`config.mk`:
```
export PLATFORM = ihp-sg13g2
export DESIGN_NAME = hyperbus_tf_splitter
export DESIGN_NICKNAME = d
export VERILOG_FILES = /design/src/rtl/hyperbus_pkg.sv /design/src/rtl/hyperbus_chunk_calc.sv /design/src/rtl/hyperbus_tf_splitter.sv
export SDC_FILE = /design/constraint.sdc
export NUM_CORES = 1
export LEC_CHECK = 0
export BUFFER_PORTS_ARGS = -buffer_cell sg13g2_buf_2
export CELL_PAD_IN_SITES_DETAIL_PLACEMENT = 0
export CELL_PAD_IN_SITES_GLOBAL_PLACEMENT = 2
export CORE_AREA = 20 20 229 253
export CTS_CLUSTER_SIZE = 4
export DETAILED_ROUTE_END_ITERATION = 6
export DIE_AREA = 0 0 249 273
export HOLD_SLACK_MARGIN = 0.02
export PLACE_DENSITY = 0.95
export SLEW_MARGIN = 20
export SYNTH_ARGS = -nofsm -noshare
export SYNTH_HDL_FRONTEND = slang
export SYNTH_SLANG_ARGS = --single-unit
```
`constraint.sdc`:
```
create_clock -name clk_i -period 10.5 [get_ports clk_i]
set_clock_uncertainty 0.1 [all_clocks]
set_input_delay 1.05 -clock clk_i [delete_from_list [all_inputs] [get_ports clk_i]]
set_output_delay 1.05 -clock clk_i [all_outputs]
set_load 0.05 [all_outputs]
```
`src/rtl/hyperbus_pkg.sv`:
```
// Shared HyperBus types: configuration, transfer descriptor, splitter state
// and the chip-size helper used by the transfer splitter.
package hyperbus_pkg;

  localparam int unsigned HyperBurstWidth = 16;

  typedef struct packed {
    logic [3:0]  t_latency_access;
    logic        en_latency_additional;
    logic [15:0] t_burst_max;
    logic [3:0]  t_read_write_recovery;
    logic [4:0]  address_mask_msb;
  } hyper_cfg_t;

  typedef struct packed {
    logic                       write;
    logic                       address_space;
    logic                       burst_type;
    logic [31:0]                address;
    logic [HyperBurstWidth-1:0] burst;
  } hyper_tf_t;

  typedef enum logic {
    SplitIdle = 1'b0,
    SplitEmit = 1'b1
  } hyper_split_state_t;

  // Bytes per chip; 33 bits so that msb=31 yields 2^32 without overflow.
  function automatic logic [32:0] hyper_chip_bytes(input logic [4:0] msb);
    return 33'd1 << ({1'b0, msb} + 6'd1);
  endfunction

endpackage

```
`src/rtl/hyperbus_chunk_calc.sv`:
```
// Combinational chunk sizing: min(remaining, burst limit, words to chip end)
// plus one-hot chip select decoded from the current address.
module hyperbus_chunk_calc
  import hyperbus_pkg::*;
#(
  parameter int unsigned NumChips  = 2,
  parameter int unsigned BlenWidth = HyperBurstWidth
) (
  input  logic [31:0]          addr_i,
  input  logic [BlenWidth-1:0] rem_i,
  input  logic [15:0]          burst_max_i,
  input  logic [4:0]           msb_i,
  input  logic                 burst_type_i,
  output logic [BlenWidth-1:0] chunk_o,
  output logic [NumChips-1:0]  cs_o,
  output logic                 last_o
);

  logic [32:0]          chip_bytes_s;
  logic [32:0]          offset_s;
  logic [32:0]          bnd_full_s;
  logic [32:0]          chip_idx_s;
  logic [BlenWidth-1:0] bnd_s;
  logic [BlenWidth-1:0] max_s;
  logic [BlenWidth-1:0] lim_s;

  always_comb begin
    chip_bytes_s = hyper_chip_bytes(msb_i);
    // Bit 0 is masked so the distance to the chip end is always >= one word.
    offset_s     = {1'b0, addr_i & 32'hFFFF_FFFE} & (chip_bytes_s - 33'd1);
    bnd_full_s   = (chip_bytes_s - offset_s) >> 1;
    if (|(bnd_full_s >> BlenWidth)) begin
      bnd_s = '1;
    end else begin
      bnd_s = bnd_full_s[BlenWidth-1:0];
    end
    if (burst_max_i == 16'd0) begin
      max_s = '1;
    end else begin
      max_s = BlenWidth'(burst_max_i);
    end
    lim_s = (bnd_s < max_s) ? bnd_s : max_s;
    if (burst_type_i) begin
      chunk_o = (rem_i < lim_s) ? rem_i : lim_s;
    end else begin
      chunk_o = rem_i;
    end
    last_o     = (chunk_o == rem_i);
    chip_idx_s = ({1'b0, addr_i} >> ({1'b0, msb_i} + 6'd1)) & 33'(NumChips - 1);
    cs_o       = '0;
    for (int unsigned i = 0; i < NumChips; i++) begin
      cs_o[i] = (chip_idx_s == 33'(i));
    end
  end

endmodule

```
`src/rtl/hyperbus_tf_splitter.sv`:
```
// Splits one HyperBus transfer into chunks bounded by t_burst_max and chip
// boundaries, each tagged with a one-hot chip select and a last flag.
module hyperbus_tf_splitter
  import hyperbus_pkg::*;
#(
  parameter int unsigned NumChips  = 2,
  parameter int unsigned BlenWidth = HyperBurstWidth
) (
  input  logic                clk_i,
  input  logic                rst_ni,
  input  hyper_cfg_t          cfg_i,
  input  hyper_tf_t           tf_i,
  input  logic                tf_valid_i,
  output logic                tf_ready_o,
  output hyper_tf_t           tf_o,
  output logic [NumChips-1:0] cs_o,
  output logic                last_o,
  output logic                tf_valid_o,
  input  logic                tf_ready_i
);

  hyper_split_state_t   state_q, state_d;
  logic                 write_q, write_d;
  logic                 aspace_q, aspace_d;
  logic                 btype_q, btype_d;
  logic [31:0]          addr_q, addr_d;
  logic [BlenWidth-1:0] rem_q, rem_d;
  logic [15:0]          tbm_q, tbm_d;
  logic [4:0]           msb_q, msb_d;

  logic [BlenWidth-1:0] chunk_s;
  logic [NumChips-1:0]  cs_s;
  logic                 last_s;
  logic                 unused_cfg_s;

  assign unused_cfg_s = ^{cfg_i.t_latency_access, cfg_i.en_latency_additional,
                          cfg_i.t_read_write_recovery};

  hyperbus_chunk_calc #(
    .NumChips  (NumChips),
    .BlenWidth (BlenWidth)
  ) i_chunk_calc (
    .addr_i       (addr_q),
    .rem_i        (rem_q),
    .burst_max_i  (tbm_q),
    .msb_i        (msb_q),
    .burst_type_i (btype_q),
    .chunk_o      (chunk_s),
    .cs_o         (cs_s),
    .last_o       (last_s)
  );

  always_comb begin
    state_d    = state_q;
    write_d    = write_q;
    aspace_d   = aspace_q;
    btype_d    = btype_q;
    addr_d     = addr_q;
    rem_d      = rem_q;
    tbm_d      = tbm_q;
    msb_d      = msb_q;
    tf_ready_o = 1'b0;
    tf_valid_o = 1'b0;
    tf_o       = '0;
    cs_o       = '0;
    last_o     = 1'b0;
    case (state_q)
      SplitIdle: begin
        tf_ready_o = 1'b1;
        // Zero-length transfers are consumed without producing a chunk.
        if (tf_valid_i && (tf_i.burst != '0)) begin
          write_d  = tf_i.write;
          aspace_d = tf_i.address_space;
          btype_d  = tf_i.burst_type;
          addr_d   = tf_i.address;
          rem_d    = BlenWidth'(tf_i.burst);
          tbm_d    = cfg_i.t_burst_max;
          msb_d    = cfg_i.address_mask_msb;
          state_d  = SplitEmit;
        end else begin
          state_d = SplitIdle;
        end
      end
      SplitEmit: begin
        tf_valid_o           = 1'b1;
        tf_o.write           = write_q;
        tf_o.address_space   = aspace_q;
        tf_o.burst_type      = btype_q;
        tf_o.address         = addr_q;
        tf_o.burst           = HyperBurstWidth'(chunk_s);
        cs_o                 = cs_s;
        last_o               = last_s;
        if (tf_ready_i) begin
          rem_d  = rem_q - chunk_s;
          addr_d = addr_q + (32'(chunk_s) << 1);
          if (last_s) begin
            state_d = SplitIdle;
          end else begin
            state_d = SplitEmit;
          end
        end else begin
          state_d = SplitEmit;
        end
      end
      default: begin
        state_d = SplitIdle;
      end
    endcase
  end

  always_ff @(posedge clk_i or negedge rst_ni) begin
    if (!rst_ni) begin
      state_q  <= SplitIdle;
      write_q  <= 1'b0;
      aspace_q <= 1'b0;
      btype_q  <= 1'b0;
      addr_q   <= 32'd0;
      rem_q    <= '0;
      tbm_q    <= 16'd0;
      msb_q    <= 5'd0;
    end else begin
      state_q  <= state_d;
      write_q  <= write_d;
      aspace_q <= aspace_d;
      btype_q  <= btype_d;
      addr_q   <= addr_d;
      rem_q    <= rem_d;
      tbm_q    <= tbm_d;
      msb_q    <= msb_d;
    end
  end

endmodule

```
==> run_results.csv, run 1 <==
group,metric,value,unit
clock_network,path_clk_slew,0.03,ns
global_route,antenna_found_initial,0,
route,viasPerCell,7.42,
die,die_h,273,um
timing,post-route-period-util,0.773,
timing,final_max_slew_viol_count,0,
route,drc,0,
route,vias,12000,
global_route,first_global_vias,11300,
die,start_util,0.401,
place,gp_congestion,0.534,
place,io_buffers,131,
critical_path,path_common_cell,"buf_1",
clock_network,ctsResizeCount,0,
clock_network,clock-sinks,73,
timing,finalHoldViolCount,0,
timing,setup_viol,0,
route,drtIter0Drc,1064,
critical_path,critical_path_arrival,8.16,ns
clock_network,cts_buffers,17,
critical_path,path_delay_family,"simple AND/OR/NAND/NOR gates",
logic_synthesis,synth_cells,1579,
global_route,grt.total_usage,0.111,
logic_synthesis,synth_cell_types,42,
route,dr.pass1.iters,5,
finish,design_area,19400,um2
clock_network,clkLatencyLatePin,0.31,ns
critical_path,crit-reg2reg-launch,"msb_q[2]",
logic_synthesis,synth_ff_type,"dfrbpq_1",
die,rows,60,
run,maxCapViolations,0,
critical_path,critPathLaunch,"msb_q[2]",
clock_network,h-tree-depth,4,
critical_path,max_stage_delay,0.50,ns
critical_path,setup.worst_path.end_class,"register",
timing,drv_fanout,1,
die,core,47400,um2
logic_synthesis,syn-cell-area,19000,um2
logic_synthesis,ys_ff_latch,73,
die,nWellTaps,0,
die,die_area,68000,um2
critical_path,cp.required,10.55,ns
route,dr_wl_metal3,25.6,mm
finish,register_area,3580,um2
route,wire_per_inst,35.7,um
finish,final_common_cell,"nor2_1",
worst_hold_path,hp-class,"reg -> reg",
die,pin_count,141,
critical_path,crit_fanout,8,
clock_network,clockRootBuffer,"buf_8",
critical_path,slowest_stage,"nand4_1",
outcome,violations,"fanout limit",
logic_synthesis,ys_seq_area_frac,0.188,
timing,rsz0062_at_grt,"no",
finish,drive_gt1_frac,0.121,
clock_network,tritoncts,"done",
clock_network,cts_setup_buffers,0,
critical_path,start_kind,"register",
route,drt-total-wl,57.7,mm
route,ant_nets,0,
worst_hold_path,worstHoldStart,"addr_q[0]",
logic_synthesis,synth.avg_cell_area,12.0,um2
global_route,grt_max_degree,17,
global_route,grt_pass1_wl,85.0,mm
timing,worst_pin_slew,0.613,ns
clock_network,hold_buffers,0,
finish,n_antenna_cell,0,
global_route,overflow,0,
finish,multi_input_area,12600,um2
timing,slew_headroom,0.755,
critical_path,crit_buf_inv,6,
route,wl_metal4,4.53,mm
place,dp_hpwl,47.8,mm
timing,fmax,123,MHz
die,die_width,249,um
finish,syn_to_final_growth,2.01,%
critical_path,critPathKind,"reg -> reg",
timing,post-route-min-period,8.11,ns
timing,setup_tns,0,ns
critical_path,rrSetupSlack,2.39,ns
clock_network,clockBufferDepth,2,
finish,final_cell_mix,"nor2_1 (167), nand2_1 (137), o21ai_1 (134), buf_2 (131), buf_1 (110)",
route,wl_metal2,27.5,mm
finish,fill_cells,3130,
finish,final_nets,1697,
logic_synthesis,synth_warnings,1,
place,placement.cell_area,18600,um2
logic_synthesis,postSynthNetCount,1664,
outcome,outcome,"finished, violations left",
## cell type report
class | count | area share
clock inverters | 7 | 0.00197
clock buffers | 17 | 0.0386
repair buffers | 241 | 0.102
flip-flops and latches | 73 | 0.184
inverters | 75 | 0.0215
multi-input cells | 1204 | 0.651
## sequential cells by signal (all words and copies together) (netlist names)
register  count
msb_q         5
aspace_q      1
btype_q       1
addr_q       32
tbm_q        16
rem_q        16
state_q       1
write_q       1
## final timing paths
path | to | depth (start not counted)
max in group asynchronous | rem_q[0] | 5
max | addr_q[22] | 32
min in group asynchronous | addr_q[19] | 1
min reg2reg | addr_q[0] | 1
min | addr_q[0] | 1
max reg2reg | addr_q[22] | 32
## synth_stat cells, types with 40 or more instances
cell / instances / area (um2)
a21o_1: 48 / 610
a21oi_1: 93 / 844
a221oi_1: 55 / 798
a22oi_1: 40 / 434
and2_1: 55 / 499
buf_1: 139 / 1010
dfrbpq_1: 73 / 3580
inv_1: 72 / 392
mux2_1: 49 / 889
nand2_1: 137 / 994
nand3_1: 54 / 490
nand4_1: 41 / 446
nor2_1: 167 / 1210
nor3_1: 54 / 490
o21ai_1: 134 / 1220
xnor2_1: 43 / 624
## layer usage
layer | track usage | part of all wire | up-vias
Metal1 | - | - | 5619
Metal2 | 0.276 | 0.48 | 5694
Metal3 | 0.173 | 0.44 | 678
Metal4 | 0.00474 | 0.079 | 15
Metal5 | 0 | 0.0018 | -
## worst register-to-register path, delay by kind of cell, from the launching register on
kind | cells | stage delay, ns
and+or+nand+nor | 15 | 3.40
DFF | 1 | 0.25
buffers and inverters | 6 | 1.17
AOI/OAI and AO/OA | 10 | 2.77
xor gates and xnor gates | 1 | 0.27
## per-stage QoR
stage	std cells	utilization	hold WS, ns	setup slack [ns]
after CTS	1617	0.409	0.218	2.66
after global routing	1617	0.409	0.228	1.91
after global placement	1593	0.393	0.208	2.79
after floorplan	1579	-	0.198	4.99
after detailed placement	1593	0.393	0.210	2.71
final	1617	0.409	0.216	2.39
## kinds of logic after synthesis
| family | synth area share |
|---|---|
| AO/OA/AOI/OAI | 0.212 |
| XOR/XNOR | 0.0412 |
| buffers and inverters | 0.148 |
| flip-flops | 0.188 |
| multiplexers | 0.0648 |
| AND/OR/NAND/NOR | 0.346 |
Power of run 1 is not shown: default switching activity piles up to over one toggle a cycle in this logic, so the estimate is an artifact.
==> run 2, diff against run 1 <==
Settings changed: ABC_AREA set to 1, CORE_AREA 20 20 229 253 to 20 20 229 252, DIE_AREA 0 0 249 273 to 0 0 249 272, PLACE_DENSITY 0.95 to 0.89.
Clock period 10.5 ns to 8.4 ns, I/O delays scaled along.
==> run 2 against run 1 <==
Against the previous run: worst setup slack got worse by 1.5 ns; maximum frequency is 8.4% higher; cell count increased by 5.9%; critical path type unchanged; global-route usage decreased by 2.1 points; largest cell class unchanged; non-clock buffer count shrank 33; synthesized area fell by 13%; synthesized cell count is 2.2% lower; sequential share of layout area increased by 1.2 points; the flow still finishes with violations (fanout limit).
==> run_results.csv, run 2 <==
group,metric,value,unit
outcome,outcome,"finished, violations left",
outcome,violations,"fanout limit",
global_route,grt_max_degree,17,
timing,worst_pin_slew,0.367,ns
worst_hold_path,min_to,"rem_q[12]",
logic_synthesis,ys_seq_area_frac,0.217,
finish,final_nets,1792,
critical_path,start_kind,"register",
critical_path,crit-reg2reg-launch,"msb_q[4]",
critical_path,crit_fanout,8,
die,die_width,249,um
timing,fmax,134,MHz
route,ant_nets,0,
clock_network,clockRootBuffer,"buf_8",
timing,rsz0062_at_grt,"no",
die,die_area,67700,um2
route,dr.pass1.iters,4,
finish,largest_reg_flops,32,
run,maxCapViolations,0,
die,rows,60,
critical_path,max_stage_delay,0.27,ns
logic_synthesis,synth_area_leaders,"dfrbpq_1 (22%), nand2_1 (14%), nor2_1 (8.9%)",
place,dp_hpwl,39.5,mm
finish,top_register,"addr_q",
timing,setup_viol,0,
worst_hold_path,hp-class,"reg -> reg",
clock_network,hold_buffers,0,
global_route,grt.total_usage,0.0892,
place,io_buffers,131,
finish,largestRegisters,"addr_q: 32 flops, rem_q: 16 flops, tbm_q: 16 flops",
logic_synthesis,synth_top_cell_by_area,"dfrbpq_1",
timing,final_max_slew_viol_count,0,
logic_synthesis,yosysMostFrequentCell,"nand2_1",
finish,n_antenna_cell,0,
die,nWellTaps,0,
worst_hold_path,holdPathStages,1,
logic_synthesis,synth_cells,1545,
route,vias,10200,
global_route,overflow,0,
logic_synthesis,synth.avg_cell_area,10.7,um2
logic_synthesis,synthTopCellsByCount,"nand2_1 (327), inv_1 (204), nor2_1 (203)",
route,viasPerCell,5.94,
finish,design_area,18200,um2
die,start_util,0.349,
logic_synthesis,postSynthNetCount,1630,
route,drtIter0Drc,581,
place,gp_congestion,0.529,
die,pin_count,141,
finish,final_cell_mix,"nand2_1 (327), inv_1 (211), nor2_1 (203), buf_2 (131), o21ai_1 (102)",
timing,post-route-min-period,7.49,ns
place,placement.cell_area,17400,um2
critical_path,setup.worst_path.end_class,"register",
clock_network,cts_setup_buffers,0,
clock_network,path_clk_slew,0.03,ns
timing,setup_tns,0,ns
critical_path,ff2ff_path_depth,70,
critical_path,slowest_stage,"dfrbpq_1",
route,drt-total-wl,46.2,mm
critical_path,timing.rr.end,"addr_q[31]",
die,die_h,272,um
clock_network,clkLatencyLatePin,0.30,ns
logic_synthesis,synth_warnings,1,
clock_network,cts_buffers,17,
critical_path,cp.required,8.49,ns
finish,final_common_cell,"nand2_1",
clock_network,h-tree-depth,4,
die,core,47400,um2
route,drc,0,
logic_synthesis,syn-cell-area,16500,um2
logic_synthesis,ys_ff_latch,73,
finish,syn_to_final_growth,10.2,%
logic_synthesis,synth_cell_types,35,
timing,hold_slack,0.214,ns
logic_synthesis,synth_top_area_frac,0.217,
clock_network,tritoncts,"done",
worst_hold_path,worstHoldStart,"rem_q[12]",
finish,fill_cells,3290,
timing,drv_fanout,1,
clock_network,ctsResizeCount,0,
global_route,grt_pass1_wl,68.7,mm
clock_network,clock-sinks,73,
finish,drive_gt1_frac,0.183,
timing,post-route-period-util,0.891,
critical_path,critical_path_arrival,7.58,ns
logic_synthesis,synth_ff_type,"dfrbpq_1",
timing,finalHoldViolCount,0,
route,wire_per_inst,27.0,um
clock_network,clockBufferDepth,2,
timing,slew_headroom,0.854,
global_route,antenna_found_initial,0,
critical_path,rrSetupSlack,0.91,ns
global_route,first_global_vias,10000,
critical_path,critPathKind,"reg -> reg",
==> run 2: changes by cell type in the layout (fill, tap and decap cells not counted), sizes merged, moves of 27 or more <==
cell / change
and2: -49
o21ai: -32
inv: +144
nor2: +64
nor2b: +30
nor4: -27
nand2: +255
nor3: -41
a221oi: -50
nand3: +47
buf: -33
mux2: -41
==> run 2: area by class of cell <==
cell class,count,area [um2],area share
flip-flops and latches,73,3580,0.197
repair buffers,208,1750,0.0960
inverters,219,1230,0.0678
clock buffers,17,749,0.0412
clock inverters,7,38.1,0.00209
multi-input cells,1188,10900,0.596
==> run 2: logic make-up (layout without fill, tap and decap cells) <==
kind of cell / after synthesis / after routing / share of synthesized area
xor gates and xnor gates: 39 / 39 / 0.0343
AOI/OAI and AO/OA: 262 / 262 / 0.162
DFF: 73 / 73 / 0.217
and+or+nand+nor: 879 / 879 / 0.452
muxes: 8 / 8 / 0.00879
buffers and inverters: 284 / 451 / 0.126
==> run 2: how the worst max path moves through the flow <==
stage / startpoint / end / cells after the start
after floorplan: msb_q[1] / last_o / 50
after global placement: msb_q[4] / addr_q[29] / 70
after detailed placement: msb_q[4] / addr_q[31] / 70
after CTS: msb_q[4] / addr_q[31] / 70
after global routing: msb_q[4] / addr_q[31] / 72
final: msb_q[4] / addr_q[31] / 70
==> run 2: through the flow <==
step	worst slack (ns)	utilization	std cells
after floorplan	2.89	-	1545
after global placement	0.931	0.368	1688
after detailed placement	0.941	0.368	1688
after CTS	0.940	0.384	1712
after global routing	0.0747	0.384	1712
final	0.914	0.384	1712
==> run 2: critical path, delay by kind of cell, from the launching register on <==
kind | cells | cell delay, ns
buf+inv | 7 | 1.14
simple gates | 58 | 5.18
xor+xnor | 1 | 0.09
compound gates | 4 | 0.58
flops | 1 | 0.27
==> run 2: metal layers <==
layer | wire (um) | global-route usage
Metal5 | 0 | 0
Metal4 | 1580 | 0.000195
Metal3 | 19900 | 0.138
Metal2 | 24600 | 0.228
Power of run 2 is left out for the same reason.
==> run 3, diff against run 2 <==
Settings changed: CORE_AREA 20 20 229 252 to 20 20 220 243, CTS_CLUSTER_SIZE 4 to not set, DIE_AREA 0 0 249 272 to 0 0 240 263, PLACE_DENSITY 0.89 to 0.95, SLEW_MARGIN 20 to 40.
Clock period 8.4 ns to 9.25 ns, I/O delays scaled along.
==> run 3 against run 2 <==
Against the previous run: the flow still finishes with violations (fanout limit); count of clock-buffer cells in the layout unchanged; wire length down 1.7%; hold slack worse by 0.0014 ns; die area down 6.8%; flip-flop and latch count unchanged; non-clock buffer count unchanged; core utilization up 3.1 points; sequential share of layout area unchanged; via count up 1.6%; first-iteration DRC count down 8.6%; worst setup slack better by 1.0 ns; highest routed layer is now Metal5; register-to-register slack better by 1.1 ns.
==> run_results.csv, run 3 (synthesis gave the netlist of run 2 again) <==
group,metric,value,unit
finish,utilization,0.416,
clock_network,tritoncts,"done",
global_route,grt.total_usage,0.0937,
timing,drv_fanout,1,
global_route,first_global_vias,10300,
clock_network,cts_setup_buffers,0,
route,viasPerCell,6.03,
critical_path,crit_fanout,8,
place,dp_hpwl,38.5,mm
die,die_width,240,um
place,dp.cells,1688,
critical_path,crit-reg2reg-launch,"msb_q[3]",
route,drt-total-wl,45.3,mm
die,pin_count,141,
route,ant_nets,0,
outcome,violations,"fanout limit",
finish,drive_gt1_frac,0.183,
global_route,grt_max_degree,17,
die,start_util,0.377,
critical_path,critPathLaunch,"msb_q[3]",
die,rows,58,
clock_network,ctsResizeCount,0,
timing,post-route-min-period,7.31,ns
timing,finalHoldViolCount,0,
timing,worst_pin_slew,0.405,ns
global_route,antenna_found_initial,0,
critical_path,slowest_stage,"dfrbpq_1",
critical_path,path_common_cell,"nand2_1",
route,dr.pass1.iters,4,
timing,rsz0062_at_grt,"no",
route,vias,10300,
finish,instances_no_fill,1712,
finish,top_register,"addr_q",
clock_network,path_clk_slew,0.03,ns
critical_path,max_stage_delay,0.24,ns
timing,slew_headroom,0.838,
critical_path,setup.worst_path.end_class,"output port",
run,maxCapViolations,0,
outcome,outcome,"finished, violations left",
timing,setup_tns,0,ns
clock_network,h-tree-depth,4,
finish,final_common_cell,"nand2_1",
finish,syn_to_final_growth,10.2,%
route,drtIter0Drc,531,
die,die_h,263,um
critical_path,cp.required,8.23,ns
die,nWellTaps,0,
critical_path,start_kind,"register",
critical_path,critical_path_arrival,6.29,ns
global_route,grt_pass1_wl,68.7,mm
place,io_buffers,131,
route,drc,0,
finish,n_antenna_cell,0,
die,core,43800,um2
clock_network,hold_buffers,0,
timing,post-route-period-util,0.791,
finish,final_cell_mix,"nand2_1 (327), inv_1 (211), nor2_1 (203), buf_2 (131), o21ai_1 (102)",
timing,fmax,137,MHz
die,die_area,63100,um2
route,wire_per_inst,26.5,um
timing,final_max_slew_viol_count,0,
finish,final_nets,1792,
worst_hold_path,hp-class,"reg -> reg",
finish,largestRegisters,"addr_q: 32 flops, rem_q: 16 flops, tbm_q: 16 flops",
clock_network,clkLatencyLatePin,0.30,ns
clock_network,clockRootBuffer,"buf_8",
worst_hold_path,worstHoldStart,"rem_q[13]",
clock_network,cts_buffers,17,
clock_network,clock-sinks,73,
critical_path,critPathKind,"reg -> out",
finish,largest_reg_flops,32,
timing,hold_slack,0.213,ns
timing,setup_viol,0,
place,gp_congestion,0.529,
clock_network,clockBufferDepth,2,
global_route,overflow,0,
run 3: cell counts in the layout (fill, tap and decap cells not counted):
No cell type changed its count.
run 3: area by class of cell:
class,count,area [um2]
fill,2972,25600
multi-input combinational,1188,10900
sequential,73,3580
timing repair buffer,208,1750
inverter,219,1230
clock buffer,17,749
clock inverter,7,38.1
run 3: worst paths after layout:
kind                       cells after the start  slack (ns)         end
min in group asynchronous                      1        0.72   rem_q[13]
max in group asynchronous                      4        7.42   addr_q[6]
max                                           61        1.94      last_o
min                                            1        0.21   rem_q[13]
max reg2reg                                   77        1.99  addr_q[29]
min reg2reg                                    1        0.21   rem_q[13]
run 3: per-layer routing:
metal / share of wire / wire length (um) / GRT usage
Metal2: 0.54 / 24400 / 0.242
Metal3: 0.42 / 19100 / 0.142
Metal4: 0.041 / 1850 / 0.00193
Metal5: 0.00055 / 25 / 0
run 3: through the flow:
step / area (um2) / worst slack [ns]
floorplan: 16500 / 3.65
global placement: 17400 / 2.04
detailed placement: 17400 / 2.02
CTS: 18200 / 1.91
global route: 18200 / 1.11
finish: 18200 / 1.94
run 3: worst max-delay path: cells and delay by family, from the launching register on:
kind	cells	cell delay (ns)
buffers and inverters	11	1.57
and+or+nand+nor	50	4.19
DFF	1	0.24
Power of run 3 is left out for the same reason.
